===== src/rtl/dco_lock_ctrl_if.sv =====
// Control/status bundle between the user side and the DCO lock controller.
// master drives the request (ena, start, target); slave reports progress and result.
interface dco_lock_ctrl_if;
  logic       ena;
  logic       start;
  logic [7:0] target;
  logic       busy;
  logic       locked;
  logic       fail;
  logic [7:0] meas;

  modport master (output ena, start, target, input busy, locked, fail, meas);
  modport slave  (input ena, start, target, output busy, locked, fail, meas);
endinterface


===== src/rtl/dco_lock_ctrl.sv =====
// SAR lock controller for the one-hot DCO: searches 3 level bits, then verifies and locks or fails.
// Define DCO_TRACK_EN to keep re-measuring while LOCKED and relock after two misses.
module dco_lock_ctrl #(
  parameter int SETTLE_CYC = 16,
  parameter int TIMEOUT    = 64,
  parameter int TOL        = 0
) (
  input  logic                  clk,
  input  logic                  rst_n,
  dco_lock_ctrl_if.slave        ctrl,
  input  logic                  dco_in,
  output logic [7:0]            dco_code
);

  typedef enum logic [2:0] {IDLE, SETTLE, MEAS, DECIDE, LOCKED, FAIL} state_t;

  localparam logic [15:0] SETTLE_LAST = 16'(SETTLE_CYC - 1);
  localparam logic [15:0] TO_LAST     = 16'(TIMEOUT - 1);

  state_t      state, state_n;
  logic        dco_q, dco_edge;
  logic [2:0]  lvl, lvl_n, acc, acc_n, kept_acc;
  logic [1:0]  idx, idx_n;
  logic        verify, verify_n;
  logic [15:0] settle_cnt, settle_n, to_cnt, to_n;
  logic [7:0]  cnt, cnt_n, meas_q, meas_n;
  logic        armed, armed_n;
  logic        locked_q, locked_n, fail_q, fail_n;
  logic        miss, miss_n;
  logic        restart;
  logic        eng_armed, eng_done, eng_timeout;
  logic [7:0]  eng_cnt;
  logic [15:0] eng_to;
  logic signed [8:0] search_diff;

  function automatic logic in_tol(input logic [7:0] m, input logic [7:0] t);
    logic signed [8:0] d;
    logic [8:0]        mag;
    d   = $signed({1'b0, m}) - $signed({1'b0, t});
    mag = d[8] ? 9'(-d) : 9'(d);
    return mag <= 9'(TOL);
  endfunction

  assign dco_edge    = dco_in ^ dco_q;
  assign search_diff = $signed({1'b0, meas_q}) - $signed({1'b0, ctrl.target});

  assign dco_code    = 8'd1 << lvl;
  assign ctrl.busy   = (state == SETTLE) || (state == MEAS) || (state == DECIDE);
  assign ctrl.locked = locked_q;
  assign ctrl.fail   = fail_q;
  assign ctrl.meas   = meas_q;

  // Half-period measurement step: the first edge arms with count 1, the next edge completes.
  always_comb begin
    eng_armed   = armed;
    eng_cnt     = cnt;
    eng_to      = to_cnt;
    eng_done    = 1'b0;
    eng_timeout = 1'b0;
    if (dco_edge) begin
      eng_to = '0;
      if (armed) begin
        eng_done  = 1'b1;
        eng_armed = 1'b0;
        eng_cnt   = '0;
      end else begin
        eng_armed = 1'b1;
        eng_cnt   = 8'd1;
      end
    end else begin
      eng_timeout = (to_cnt == TO_LAST);
      eng_to      = to_cnt + 16'd1;
      if (armed && cnt != 8'hFF) eng_cnt = cnt + 8'd1;
    end
  end

  always_comb begin
    state_n  = state;
    lvl_n    = lvl;
    acc_n    = acc;
    idx_n    = idx;
    verify_n = verify;
    settle_n = settle_cnt;
    to_n     = to_cnt;
    cnt_n    = cnt;
    armed_n  = armed;
    meas_n   = meas_q;
    locked_n = locked_q;
    fail_n   = fail_q;
    miss_n   = miss;
    restart  = 1'b0;
    kept_acc = acc;
    if (!ctrl.ena) begin
      state_n  = IDLE;
      locked_n = 1'b0;
      fail_n   = 1'b0;
    end else begin
      case (state)
        IDLE, FAIL: restart = ctrl.start;
        SETTLE: begin
          if (settle_cnt == SETTLE_LAST) begin
            state_n = MEAS;
            armed_n = 1'b0;
            cnt_n   = '0;
            to_n    = '0;
          end else begin
            settle_n = settle_cnt + 16'd1;
          end
        end
        MEAS: begin
          armed_n = eng_armed;
          cnt_n   = eng_cnt;
          to_n    = eng_to;
          if (eng_timeout) begin
            state_n = FAIL;
            fail_n  = 1'b1;
          end else if (eng_done) begin
            meas_n  = cnt;
            state_n = DECIDE;
          end
        end
        DECIDE: begin
          if (!verify) begin
            // lvl holds acc with the trial bit set, so keeping the bit means taking lvl
            kept_acc = (search_diff > 9'sd0) ? acc : lvl;
            acc_n    = kept_acc;
            settle_n = '0;
            state_n  = SETTLE;
            if (idx != 2'd0) begin
              idx_n = idx - 2'd1;
              lvl_n = kept_acc | (3'b001 << (idx - 2'd1));
            end else begin
              lvl_n    = kept_acc;
              verify_n = 1'b1;
            end
          end else if (in_tol(meas_q, ctrl.target)) begin
            state_n  = LOCKED;
            locked_n = 1'b1;
            armed_n  = 1'b0;
            cnt_n    = '0;
            to_n     = '0;
            miss_n   = 1'b0;
          end else begin
            state_n = FAIL;
            fail_n  = 1'b1;
          end
        end
        LOCKED: begin
          if (ctrl.start) restart = 1'b1;
`ifdef DCO_TRACK_EN
          else begin
            armed_n = eng_armed;
            cnt_n   = eng_cnt;
            to_n    = eng_to;
            if (eng_timeout) begin
              state_n  = FAIL;
              locked_n = 1'b0;
              fail_n   = 1'b1;
            end else if (eng_done) begin
              meas_n = cnt;
              if (in_tol(cnt, ctrl.target)) miss_n = 1'b0;
              else if (miss)                restart = 1'b1;
              else                          miss_n = 1'b1;
            end
          end
`endif
        end
        default: state_n = IDLE;
      endcase
      if (restart) begin
        state_n  = SETTLE;
        lvl_n    = 3'd4;
        acc_n    = '0;
        idx_n    = 2'd2;
        verify_n = 1'b0;
        settle_n = '0;
        locked_n = 1'b0;
        fail_n   = 1'b0;
        miss_n   = 1'b0;
      end
    end
  end

  always_ff @(posedge clk or negedge rst_n) begin
    if (!rst_n) begin
      state      <= IDLE;
      dco_q      <= 1'b0;
      lvl        <= '0;
      acc        <= '0;
      idx        <= '0;
      verify     <= 1'b0;
      settle_cnt <= '0;
      to_cnt     <= '0;
      cnt        <= '0;
      armed      <= 1'b0;
      meas_q     <= '0;
      locked_q   <= 1'b0;
      fail_q     <= 1'b0;
      miss       <= 1'b0;
    end else begin
      state      <= state_n;
      dco_q      <= dco_in;
      lvl        <= lvl_n;
      acc        <= acc_n;
      idx        <= idx_n;
      verify     <= verify_n;
      settle_cnt <= settle_n;
      to_cnt     <= to_n;
      cnt        <= cnt_n;
      armed      <= armed_n;
      meas_q     <= meas_n;
      locked_q   <= locked_n;
      fail_q     <= fail_n;
      miss       <= miss_n;
    end
  end

endmodule


===== src/flat_wrapper.sv =====
// flat-port wrapper written by rule: the top's interface ports become plain ports
module dco_lock_ctrl_flat 
#(
  parameter int SETTLE_CYC = 16,
  parameter int TIMEOUT    = 64,
  parameter int TOL        = 0
)
  (clk, rst_n, dco_in, dco_code, ctrl_ena, ctrl_start, ctrl_target, ctrl_busy, ctrl_locked, ctrl_fail, ctrl_meas);
  dco_lock_ctrl_if ctrl_i ();
  input  logic clk;
  input  logic rst_n;
  input  logic dco_in;
  output logic [7:0] dco_code;
  input wire logic [$bits(ctrl_i.ena)-1:0] ctrl_ena;
  input wire logic [$bits(ctrl_i.start)-1:0] ctrl_start;
  input wire logic [$bits(ctrl_i.target)-1:0] ctrl_target;
  output wire logic [$bits(ctrl_i.busy)-1:0] ctrl_busy;
  output wire logic [$bits(ctrl_i.locked)-1:0] ctrl_locked;
  output wire logic [$bits(ctrl_i.fail)-1:0] ctrl_fail;
  output wire logic [$bits(ctrl_i.meas)-1:0] ctrl_meas;
  assign ctrl_i.ena = ctrl_ena;
  assign ctrl_i.start = ctrl_start;
  assign ctrl_i.target = ctrl_target;
  assign ctrl_busy = ctrl_i.busy;
  assign ctrl_locked = ctrl_i.locked;
  assign ctrl_fail = ctrl_i.fail;
  assign ctrl_meas = ctrl_i.meas;
  dco_lock_ctrl #(.SETTLE_CYC(SETTLE_CYC), .TIMEOUT(TIMEOUT), .TOL(TOL)) u_core (.clk(clk), .rst_n(rst_n), .ctrl(ctrl_i), .dco_in(dco_in), .dco_code(dco_code));
endmodule

===== config.mk =====
export PLATFORM = ihp-sg13g2
export DESIGN_NAME = dco_lock_ctrl_flat
export DESIGN_NICKNAME = d
export VERILOG_FILES = /design/src/rtl/dco_lock_ctrl_if.sv /design/src/rtl/dco_lock_ctrl.sv /design/src/flat_wrapper.sv
export SDC_FILE = /design/constraint.sdc
export NUM_CORES = 1
export LEC_CHECK = 0
export BUFFER_PORTS_ARGS = -buffer_cell sg13g2_buf_4
export CAP_MARGIN = 20
export CORE_ASPECT_RATIO = 0.7
export CORE_MARGIN = 17
export CORE_UTILIZATION = 35
export DETAILED_ROUTE_END_ITERATION = 8
export GPL_TIMING_DRIVEN = 0
export SLEW_MARGIN = 20
export SYNTH_ARGS = -nofsm -noshare
export SYNTH_HDL_FRONTEND = slang
export SYNTH_SLANG_ARGS = --single-unit

===== constraint.sdc =====
create_clock -name clk -period 3.5 [get_ports clk]
set_input_delay 0.875 -clock clk [delete_from_list [all_inputs] [get_ports clk]]
set_output_delay 0.875 -clock clk [all_outputs]
set_load 0.1 [all_outputs]

==> results of run 1 <==
==> power by group <==
part,switching (mW),internal [mW]
registers,0.0603,1.11
clock network,0.257,0.682
logic,0.407,0.186
total,0.724,1.98
==> state kept, by name (all words and copies together) (netlist names) <==
| signal | count |
|---|---|
| u_core.lvl | 3 |
| u_core.acc | 3 |
| u_core.to_cnt | 16 |
| u_core.settle_cnt | 16 |
| u_core.armed | 1 |
| u_core.dco_q | 1 |
| u_core.ctrl.meas | 8 |
| u_core.ctrl.locked | 1 |
| u_core.cnt | 8 |
| u_core.idx | 2 |
| u_core.state | 3 |
| u_core.verify | 1 |
| u_core.ctrl.fail | 1 |
==> worst max-delay path by stage <==
stage / to / start / slack [ns] / depth (start not counted)
after floorplan: dco_code[2] / u_core.lvl[1] / 1.37 / 2
after global placement: u_core.ctrl.meas[7] / dco_in / 1.13 / 8
after detailed placement: u_core.ctrl.meas[0] / dco_in / 1.01 / 9
after CTS: u_core.ctrl.meas[0] / dco_in / 1.32 / 9
after global routing: u_core.ctrl.meas[0] / dco_in / 1.18 / 9
final: u_core.ctrl.meas[0] / dco_in / 1.33 / 9
==> layout by cell type (no fill, tap or decap), types with 4 or more instances in the layout <==
cell / netlist / final
buf_2: 4 / 4
xor2_1: 19 / 19
nand2_1: 36 / 36
nand2b_1: 21 / 21
and2_1: 10 / 10
buf_4: 0 / 31
mux2_1: 9 / 9
inv_1: 16 / 16
nand3_1: 14 / 14
and4_1: 6 / 6
nor4_1: 9 / 9
o21ai_1: 58 / 58
buf_1: 7 / 28
nor2b_1: 9 / 9
a21oi_1: 19 / 19
nor2_1: 34 / 34
buf_16: 0 / 16
dfrbpq_1: 64 / 64
nand3b_1: 9 / 9
a21o_1: 11 / 11
nand4_1: 9 / 9
a221oi_1: 6 / 6
nor3_1: 16 / 16
==> logic make-up after synthesis <==
family / Yosys count
AOI/OAI and AO/OA: 97
buffers and inverters: 29
muxes: 9
DFF: 64
xor gates and xnor gates: 22
and+or+nand+nor: 183
==> cell usage after synthesis (3+ instances only) <==
cell type  number  area, um2
a21o_1         11        140
a21oi_1        19        172
a221oi_1        6       87.1
and2_1         10       90.7
and4_1          6       87.1
buf_1           7       50.8
buf_2           4       36.3
dfrbpq_1       64       3140
inv_1          16       87.1
mux2_1          9        163
nand2_1        36        261
nand2b_1       21        191
nand3_1        14        127
nand3b_1        9        114
nand4_1         9       98.0
nor2_1         34        247
nor2b_1         9       81.6
nor3_1         16        145
nor4_1          9       98.0
o21ai_1        58        526
xnor2_1         3       43.5
xor2_1         19        276
==> critical path, delay by kind of cell <==
kind | cells | cell delay, ns
and+or+nand+nor | 4 | 0.69
buffers and inverters | 3 | 0.34
xor gates and xnor gates | 1 | 0.29
muxes | 1 | 0.16
==> layout make-up <==
cell class | count | area, um2
flip-flops and latches | 64 | 3140
clock buffers | 17 | 749
multi-input cells | 311 | 3120
fillers | 1052 | 9960
repair buffers | 52 | 602
inverters | 16 | 87.1
plain buffers | 13 | 134
==> metal layers <==
metal	global-route usage (%)	wire length, um
Metal4	0	194
Metal3	10.4	6090
Metal2	13.2	5600
Metal5	0	3
==> flow_metrics.tcl, run 1 <==
set metrics [dict create \
    status "complete, but fails checks" \
    violations "max-fanout violations" \
    root_buffer "buf_8" \
    min_period_ns 2.17 \
    worstSetupPathType "in2reg" \
    ctsResizeCount 0 \
    drv_fanout 1 \
    postCtsHoldBufs 0 \
    hold_path.startpoint "u_core.acc[1]" \
    max_freq_mhz 460 \
    tap_cells 0 \
    gp_congestion 0.446 \
    synth_xor_xnor_area_share_pct 4.93 \
    relSlewSlack_pct 84.1 \
    drv_slew 0 \
    dieArea_um2 29100 \
    start_util_pct 36.4 \
    area_growth_pct 20.9 \
    core_area_um2 17800 \
    drcViolationCount 0 \
    crit_arrival_ns 2.35 \
    wl_per_cell_um 25.1 \
    dpl_worst_slack_ns 1.01 \
    numCtsBuffers 17 \
    post-cts-setup-buffers 0 \
    vdd_drop_max_mv 2.02 \
    critPathSlowestCell "xnor2_1" \
    numPortBuffers 31 \
    vias 3106 \
    synth_cell_type_count 31 \
    worst-endpoint-required_ns 3.68 \
    synth_compound_area_share_pct 14.9 \
    drive_above_1_share_pct 13.5 \
    synth_mux_area_share_pct 2.52 \
    slowest_delay_ns 0.29 \
    track_usage_pct 5.84 \
    cp_max_fo 8 \
    synthFlopType "dfrbpq_1" \
    hold_viol 0 \
    grt_pass1_vias 3215 \
    antenna_cells 0 \
    dp.cells 456 \
    viasPerCell 6.57 \
    fin_ws_ns 1.33 \
    r2r_end "u_core.ctrl.meas[0]" \
    clockBufferDepth 2 \
    synth-seq-area-share_pct 48.4 \
    cts.clk_slew.worst_paths_ns 0.03 \
    ys.warnings.count 1 \
    holdPathStages 2 \
    final_util_pct 44.0 \
    skew_ns 0.00362 \
    tns_ns 0 \
    syn_avg_cell_area_um2 16.0 \
    synthesis.nets 417 \
    crit_chain "buf_4 -> xnor2_1 -> nand4_1 -> nor3_1 -> nand2b_1 -> nor4_1 -> buf_2 -> buf_1 -> mux2_1" \
    max_cap_violations 0 \
    netlist_area_um2 6480 \
    fp-row-count 29 \
    die_y_um 148 \
    power_leakage_nw 675 \
    synthCells 404 \
    design_area_um2 7830 \
    wl_mm 11.9 \
    firstDrtPassIters 4 \
    antenna_found_initial 0 \
    grt_pass1_wl_mm 19.7 \
    synth_comb_area_leader "simple AND/OR/NAND/NOR gates" \
    critPathLaunchType "input port" \
    r2r_cells 9 \
    total_power_mw 2.70 \
    rsz0062_at_grt "false" \
    cp-end-kind "flip-flop" \
    clock_latency_ns 0.29 \
    power.density_nw_per_um2 345 \
    final_cell_count_no_fill 473 \
    tightest_slew_ns 0.398 \
    gr-total-overflow 0 \
    r2r_start "u_core.state[1]" \
    grt_max_degree 17 \
    hold_ws_ns 0.291 \
    dpl-instance-area_um2 7080 \
    post-route-period-util_pct 62.1 \
    h-tree-depth 4 \
    die_w_um 197 \
    numClockSinks 64 \
    rrSetupSlack_ns 1.73 \
    num_io_pins 32 \
    min_delay_worst_endpoint "u_core.acc[1]" \
    setup_viol 0 \
    cts_tree "built" \
    antenna_left 0 \
    ys_seq_elements 64 \
    drt_iter0_drc 160 \
    hpwl_mm 8.93 \
    nets 488 \
    synth-simple-area-share_pct 25.8 \
    hold_path.class "reg2reg" \
]
Note: power is estimated with default switching activity, not from simulation.
==> inputs of run 2 (changes only) <==
- ABC_AREA: not set -> 1
- clock period: 3.5 -> 2.2 ns (I/O delays scaled with it)
==> flow_metrics.tcl, run 2 <==
set metrics [dict create \
    synth_top_area_cell "dfrbpq_1" \
    cp_max_fo 8 \
    h-tree-depth 4 \
    synth_cell_type_count 27 \
    postCtsHoldBufs 0 \
    critical-path-top-delay-family "simple AND/OR/NAND/NOR gates" \
    antenna_cells 0 \
    viasPerCell 5.98 \
    power.density_nw_per_um2 654 \
    netlist_area_um2 6310 \
    nFillCells 1064 \
    status "complete, but fails checks" \
    crit_chain "buf_4 -> inv_1 -> a22oi_1 -> nand4_1 -> nor2_1 -> nor2_1 -> nor3_2 -> nand2_2 -> inv_1 -> buf_8 -> buf_1 -> nor3_1" \
    hpwl_mm 8.75 \
    antenna_found_initial 0 \
    r2r_end "u_core.to_cnt[14]" \
    area_growth_pct 20.9 \
    wl_per_cell_um 21.7 \
    fin_ws_ns 0.198 \
    rsz0062_at_grt "false" \
    top_regs "u_core.settle_cnt: 16 flops, u_core.to_cnt: 16 flops" \
    min_period_ns 2.00 \
    synthesis.nets 468 \
    setup_viol 0 \
    numClockSinks 64 \
    grt_pass1_wl_mm 18.9 \
    vias 3105 \
    r2r_cells 11 \
    dpl-instance-area_um2 6870 \
    drv_slew 0 \
    synth_top_area_share_pct 49.7 \
    wl_metal3_mm 5.77 \
    cts_tree "built" \
    worstSetupPathType "in2reg" \
    tns_ns 0 \
    start_util_pct 36.0 \
    yosysMostFrequentCell "inv_1" \
    worst-endpoint-required_ns 2.37 \
    synthFlopType "dfrbpq_1" \
    syn_avg_cell_area_um2 13.9 \
    dpl_worst_slack_ns -0.128 \
    final_util_pct 43.5 \
    tightest_slew_ns 0.338 \
    hold_ws_ns 0.289 \
    rrSetupSlack_ns 0.22 \
    hold_path.startpoint "u_core.ctrl.locked" \
    die_y_um 146 \
    grt_pass1_vias 3223 \
    mostFrequentLayoutCells "inv_1, dfrbpq_1, nand2_1, nor2_1" \
    post-route-period-util_pct 91.0 \
    p_int_mw 3.45 \
    netlist_top_cells_count "inv_1, dfrbpq_1, nand2_1" \
    tap_cells 0 \
    hold_path.class "reg2reg" \
    skew_ns 0.00438 \
    cp-end-kind "flip-flop" \
    ys_seq_elements 64 \
    synth-seq-area-share_pct 49.7 \
    wl_mm 11.3 \
    critPathSlowestCell "nor3_2" \
    mostFrequentLayoutCell "inv_1" \
    grt_max_degree 17 \
    power_leakage_nw 668 \
    root_buffer "buf_8" \
    slowest_delay_ns 0.29 \
    cts.clk_slew.worst_paths_ns 0.03 \
    synthTopCellsByArea "dfrbpq_1, inv_1, nand2_1" \
    gr-total-overflow 0 \
    design_area_um2 7620 \
    firstDrtPassIters 4 \
    r2r_start "u_core.settle_cnt[1]" \
    track_usage_pct 5.66 \
    path_buf_inv 5 \
    violations "max-fanout violations" \
    hold_viol 0 \
    vdd_drop_max_mv 14.8 \
    crit_arrival_ns 2.17 \
    drcViolationCount 0 \
    p_sw_share_pct 30.7 \
    relSlewSlack_pct 86.5 \
    drt_iter0_drc 142 \
    pwr-share-seq_pct 41.9 \
    critPathLaunchType "input port" \
    nets 534 \
    num_io_pins 32 \
    ys.warnings.count 1 \
    dieArea_um2 28400 \
    ctsResizeCount 0 \
    max_cap_violations 0 \
    switchingPower_mw 1.53 \
    numPortBuffers 31 \
    fp-row-count 29 \
    max_freq_mhz 500 \
    drv_fanout 1 \
    holdPathStages 2 \
    wl_metal2_mm 5.38 \
    metal4_length_um 120 \
    clock_latency_ns 0.29 \
    core_area_um2 17500 \
    synthCells 455 \
    post-cts-setup-buffers 0 \
    drive_above_1_share_pct 13.9 \
    share_comb_of_total_power_pct 28.2 \
    numCtsBuffers 17 \
    die_w_um 194 \
    gp_congestion 0.494 \
    clockBufferDepth 2 \
    antenna_left 0 \
    clkPwrFrac_pct 29.9 \
    min_delay_worst_endpoint "u_core.ctrl.locked" \
]
==> run 2: changes by cell type in the layout (fill, tap and decap cells not counted), sizes merged, moves of 12 or more <==
cell / previous run / this run
inv: 16 / 93
xor2: 19 / 0
nor3: 18 / 36
nand2: 38 / 68
nor2: 35 / 54
buf: 82 / 70
o21ai: 58 / 32
==> run 2: cell type report <==
type,count,area (um2),area share [%]
inverter,93,519,6.81
clock buffer,17,749,9.83
timing repair buffer,47,566,7.43
buffer,6,78.0,1.02
multi-input combinational,292,2570,33.8
sequential,64,3140,41.1
==> run 2: worst max-delay path by stage <==
stage | startpoint | end | cells after the start
floorplan | u_core.state[1] | u_core.to_cnt[15] | 10
global placement | ctrl_target[3] | u_core.to_cnt[14] | 11
detailed placement | ctrl_target[3] | u_core.to_cnt[11] | 12
CTS | ctrl_target[3] | u_core.to_cnt[14] | 12
global route | ctrl_target[4] | u_core.to_cnt[14] | 12
finish | ctrl_target[3] | u_core.to_cnt[14] | 12
==> run 2: cells by family after synthesis <==
group | after synthesis | synth area share (%)
xor gates and xnor gates | 2 | 0.460
and+or+nand+nor | 216 | 29.3
AOI/OAI and AO/OA | 73 | 10.8
muxes | 1 | 0.288
buffers and inverters | 99 | 9.47
DFF | 64 | 49.7
==> run 2: power by group through the flow <==
stage                     combinational, mW  sequential, mW  clock (mW)
after floorplan                       0.805            2.30           0
after global placement                 1.36            2.09           0
after detailed placement               1.40            2.10           0
after CTS                              1.41            2.09        1.51
after global routing                   1.54            2.12        1.56
final                                  1.40            2.09        1.49
==> run 2: worst min-delay path, cell delays in order, from the launching register on <==
cell      delay, ns
dfrbpq_1       0.18
a21oi_1        0.05
nor2_1         0.03
==> run 2: routing by layer <==
metal	GRT usage (%)	part of all wire (%)
Metal3	10.1	51
Metal5	0	0.089
Metal2	12.9	48
Metal4	0	1.1
==> run 2: per-stage QoR <==
step	std cells	total power, mW
3_3_place_gp	486	3.45
3_5_place_dp	502	3.51
2_1_floorplan	455	3.10
6_report	519	4.98
4_1_cts	519	5.02
5_1_grt	519	5.21
==> inputs of run 3 (changes only) <==
- CORE_ASPECT_RATIO: 0.7 -> not set
==> flow_metrics.tcl, run 3 (same netlist as run 2, synthesis figures left out) <==
set metrics [dict create \
    status "complete, but fails checks" \
    violations "max-fanout violations" \
    hold_viol 0 \
    power_leakage_nw 684 \
    wl_metal3_mm 4.59 \
    viasPerCell 5.90 \
    wl_mm 11.1 \
    numClockSinks 64 \
    drv_fanout 1 \
    multi_input_area_um2 2570 \
    drt_iter0_drc 127 \
    core_area_um2 17700 \
    dpl-instance-area_um2 6880 \
    clkPwrFrac_pct 19.8 \
    num_io_pins 32 \
    root_buffer "buf_4" \
    grt_pass1_wl_mm 18.6 \
    clockBufferDepth 2 \
    seqCellArea_um2 3140 \
    design_area_um2 7270 \
    tap_cells 0 \
    nFillCells 1129 \
    vias 3067 \
    firstDrtPassIters 4 \
    switchingPower_mw 1.43 \
    top_regs "u_core.settle_cnt: 16 flops, u_core.to_cnt: 16 flops" \
    skew_ns 0.00806 \
    start_util_pct 35.6 \
    cp-end-kind "flip-flop" \
    critPathSlowestCell "nor3_2" \
    grt_pass1_vias 3142 \
    drv_slew 0 \
    setup_viol 0 \
    worstSetupPathType "in2reg" \
    dpl_worst_slack_ns -0.0889 \
    post-route-period-util_pct 86.1 \
    hold_path.class "reg2reg" \
    tightest_slew_ns 0.393 \
    h-tree-depth 4 \
    relSlewSlack_pct 84.3 \
    total_power_mw 4.35 \
    metal4_length_um 247 \
    grt_max_degree 17 \
    crit_chain "buf_4 -> inv_1 -> a22oi_1 -> nand4_1 -> nor2_1 -> nor2_1 -> nor3_2 -> nand2_2 -> inv_1 -> buf_8 -> buf_1 -> nor3_1" \
    post-cts-setup-buffers 0 \
    dp.cells 503 \
    ctsResizeCount 0 \
    clock_latency_ns 0.33 \
    antenna_cells 0 \
    rsz0062_at_grt "false" \
    gr-total-overflow 0 \
    cp_max_fo 8 \
    share_comb_of_total_power_pct 32.1 \
    antenna_left 0 \
    p_sw_share_pct 33.0 \
    numPortBuffers 31 \
    postCtsHoldBufs 0 \
    max_freq_mhz 528 \
    rrSetupSlack_ns 0.33 \
    min_period_ns 1.89 \
    power.density_nw_per_um2 598 \
    p_int_mw 2.91 \
    max_cap_violations 0 \
    nets 535 \
    die_w_um 168 \
    area_growth_pct 15.3 \
    vdd_drop_max_mv 7.52 \
    cts_tree "built" \
    final_cell_count_no_fill 520 \
    crit_arrival_ns 2.10 \
    fp-row-count 35 \
    die_y_um 168 \
    hpwl_mm 8.66 \
    cts.clk_slew.worst_paths_ns 0.03 \
    drcViolationCount 0 \
    mostFrequentLayoutCells "inv_1, dfrbpq_1, nand2_1, nor2_1" \
    slowest_delay_ns 0.25 \
    antenna_found_initial 0 \
    wl_per_cell_um 21.3 \
    fin_ws_ns 0.307 \
    gp_congestion 0.451 \
    dieArea_um2 28300 \
    hold_ws_ns 0.287 \
    worst-endpoint-required_ns 2.41 \
    critPathLaunchType "input port" \
    drive_above_1_share_pct 13.8 \
    track_usage_pct 5.68 \
    pwr-share-seq_pct 48.0 \
    mostFrequentLayoutCell "inv_1" \
    numCtsBuffers 17 \
    wl_metal2_mm 6.22 \
]
[run 3: changes by cell type in the layout (fill, tap and decap cells not counted), sizes merged]
| cell | change |
|---|---|
| buf | +1 |
[run 3: critical path: cells and delay by family]
kind / cells / cell delay, ns
buffers and inverters: 5 / 0.50
AO/OA/AOI/OAI: 1 / 0.10
AND/OR/NAND/NOR: 6 / 0.94
[run 3: stage by stage]
stage / utilization (%) / TNS, ns
final: 41.0 / 0
after global routing: 41.0 / 0
after CTS: 41.0 / 0
after detailed placement: 38.8 / -0.684
after global placement: 38.1 / 0
after floorplan: - / 0
[run 3: cell type report]
type | count | share of cell area (%)
clock buffer | 17 | 5.39
sequential | 64 | 43.1
buffer | 6 | 1.07
multi-input combinational | 292 | 35.4
timing repair buffer | 48 | 7.88
inverter | 93 | 7.14
[run 3: final timing paths]
check,to,depth (start not counted),startpoint
worst max-delay path,u_core.to_cnt[10],12,ctrl_target[3]
worst min-delay path,u_core.ctrl.fail,2,u_core.ctrl.fail
worst max register to register,u_core.to_cnt[10],13,u_core.ctrl.meas[0]
worst min register to register,u_core.ctrl.fail,2,u_core.ctrl.fail
max in group asynchronous,u_core.state[2],4,rst_n
min in group asynchronous,u_core.settle_cnt[9],2,rst_n
[run 3: layer usage]
metal | up-vias | global-route usage, % | part of all wire (%)
Metal4 | 0 | 0.193 | 2.2
Metal2 | 1364 | 14.8 | 56
Metal1 | 1661 | - | -
Metal5 | - | 0 | 0
Metal3 | 42 | 8.45 | 41
[run 3: power groups by stage]
stage          registers (mW)  logic (mW)  clock network (mW)
6_report                 2.09        1.40               0.861
5_1_grt                  2.11        1.53               0.930
3_5_place_dp             2.11        1.40                   0
2_1_floorplan            2.30       0.805                   0
4_1_cts                  2.09        1.41               0.881
3_3_place_gp             2.10        1.36                   0
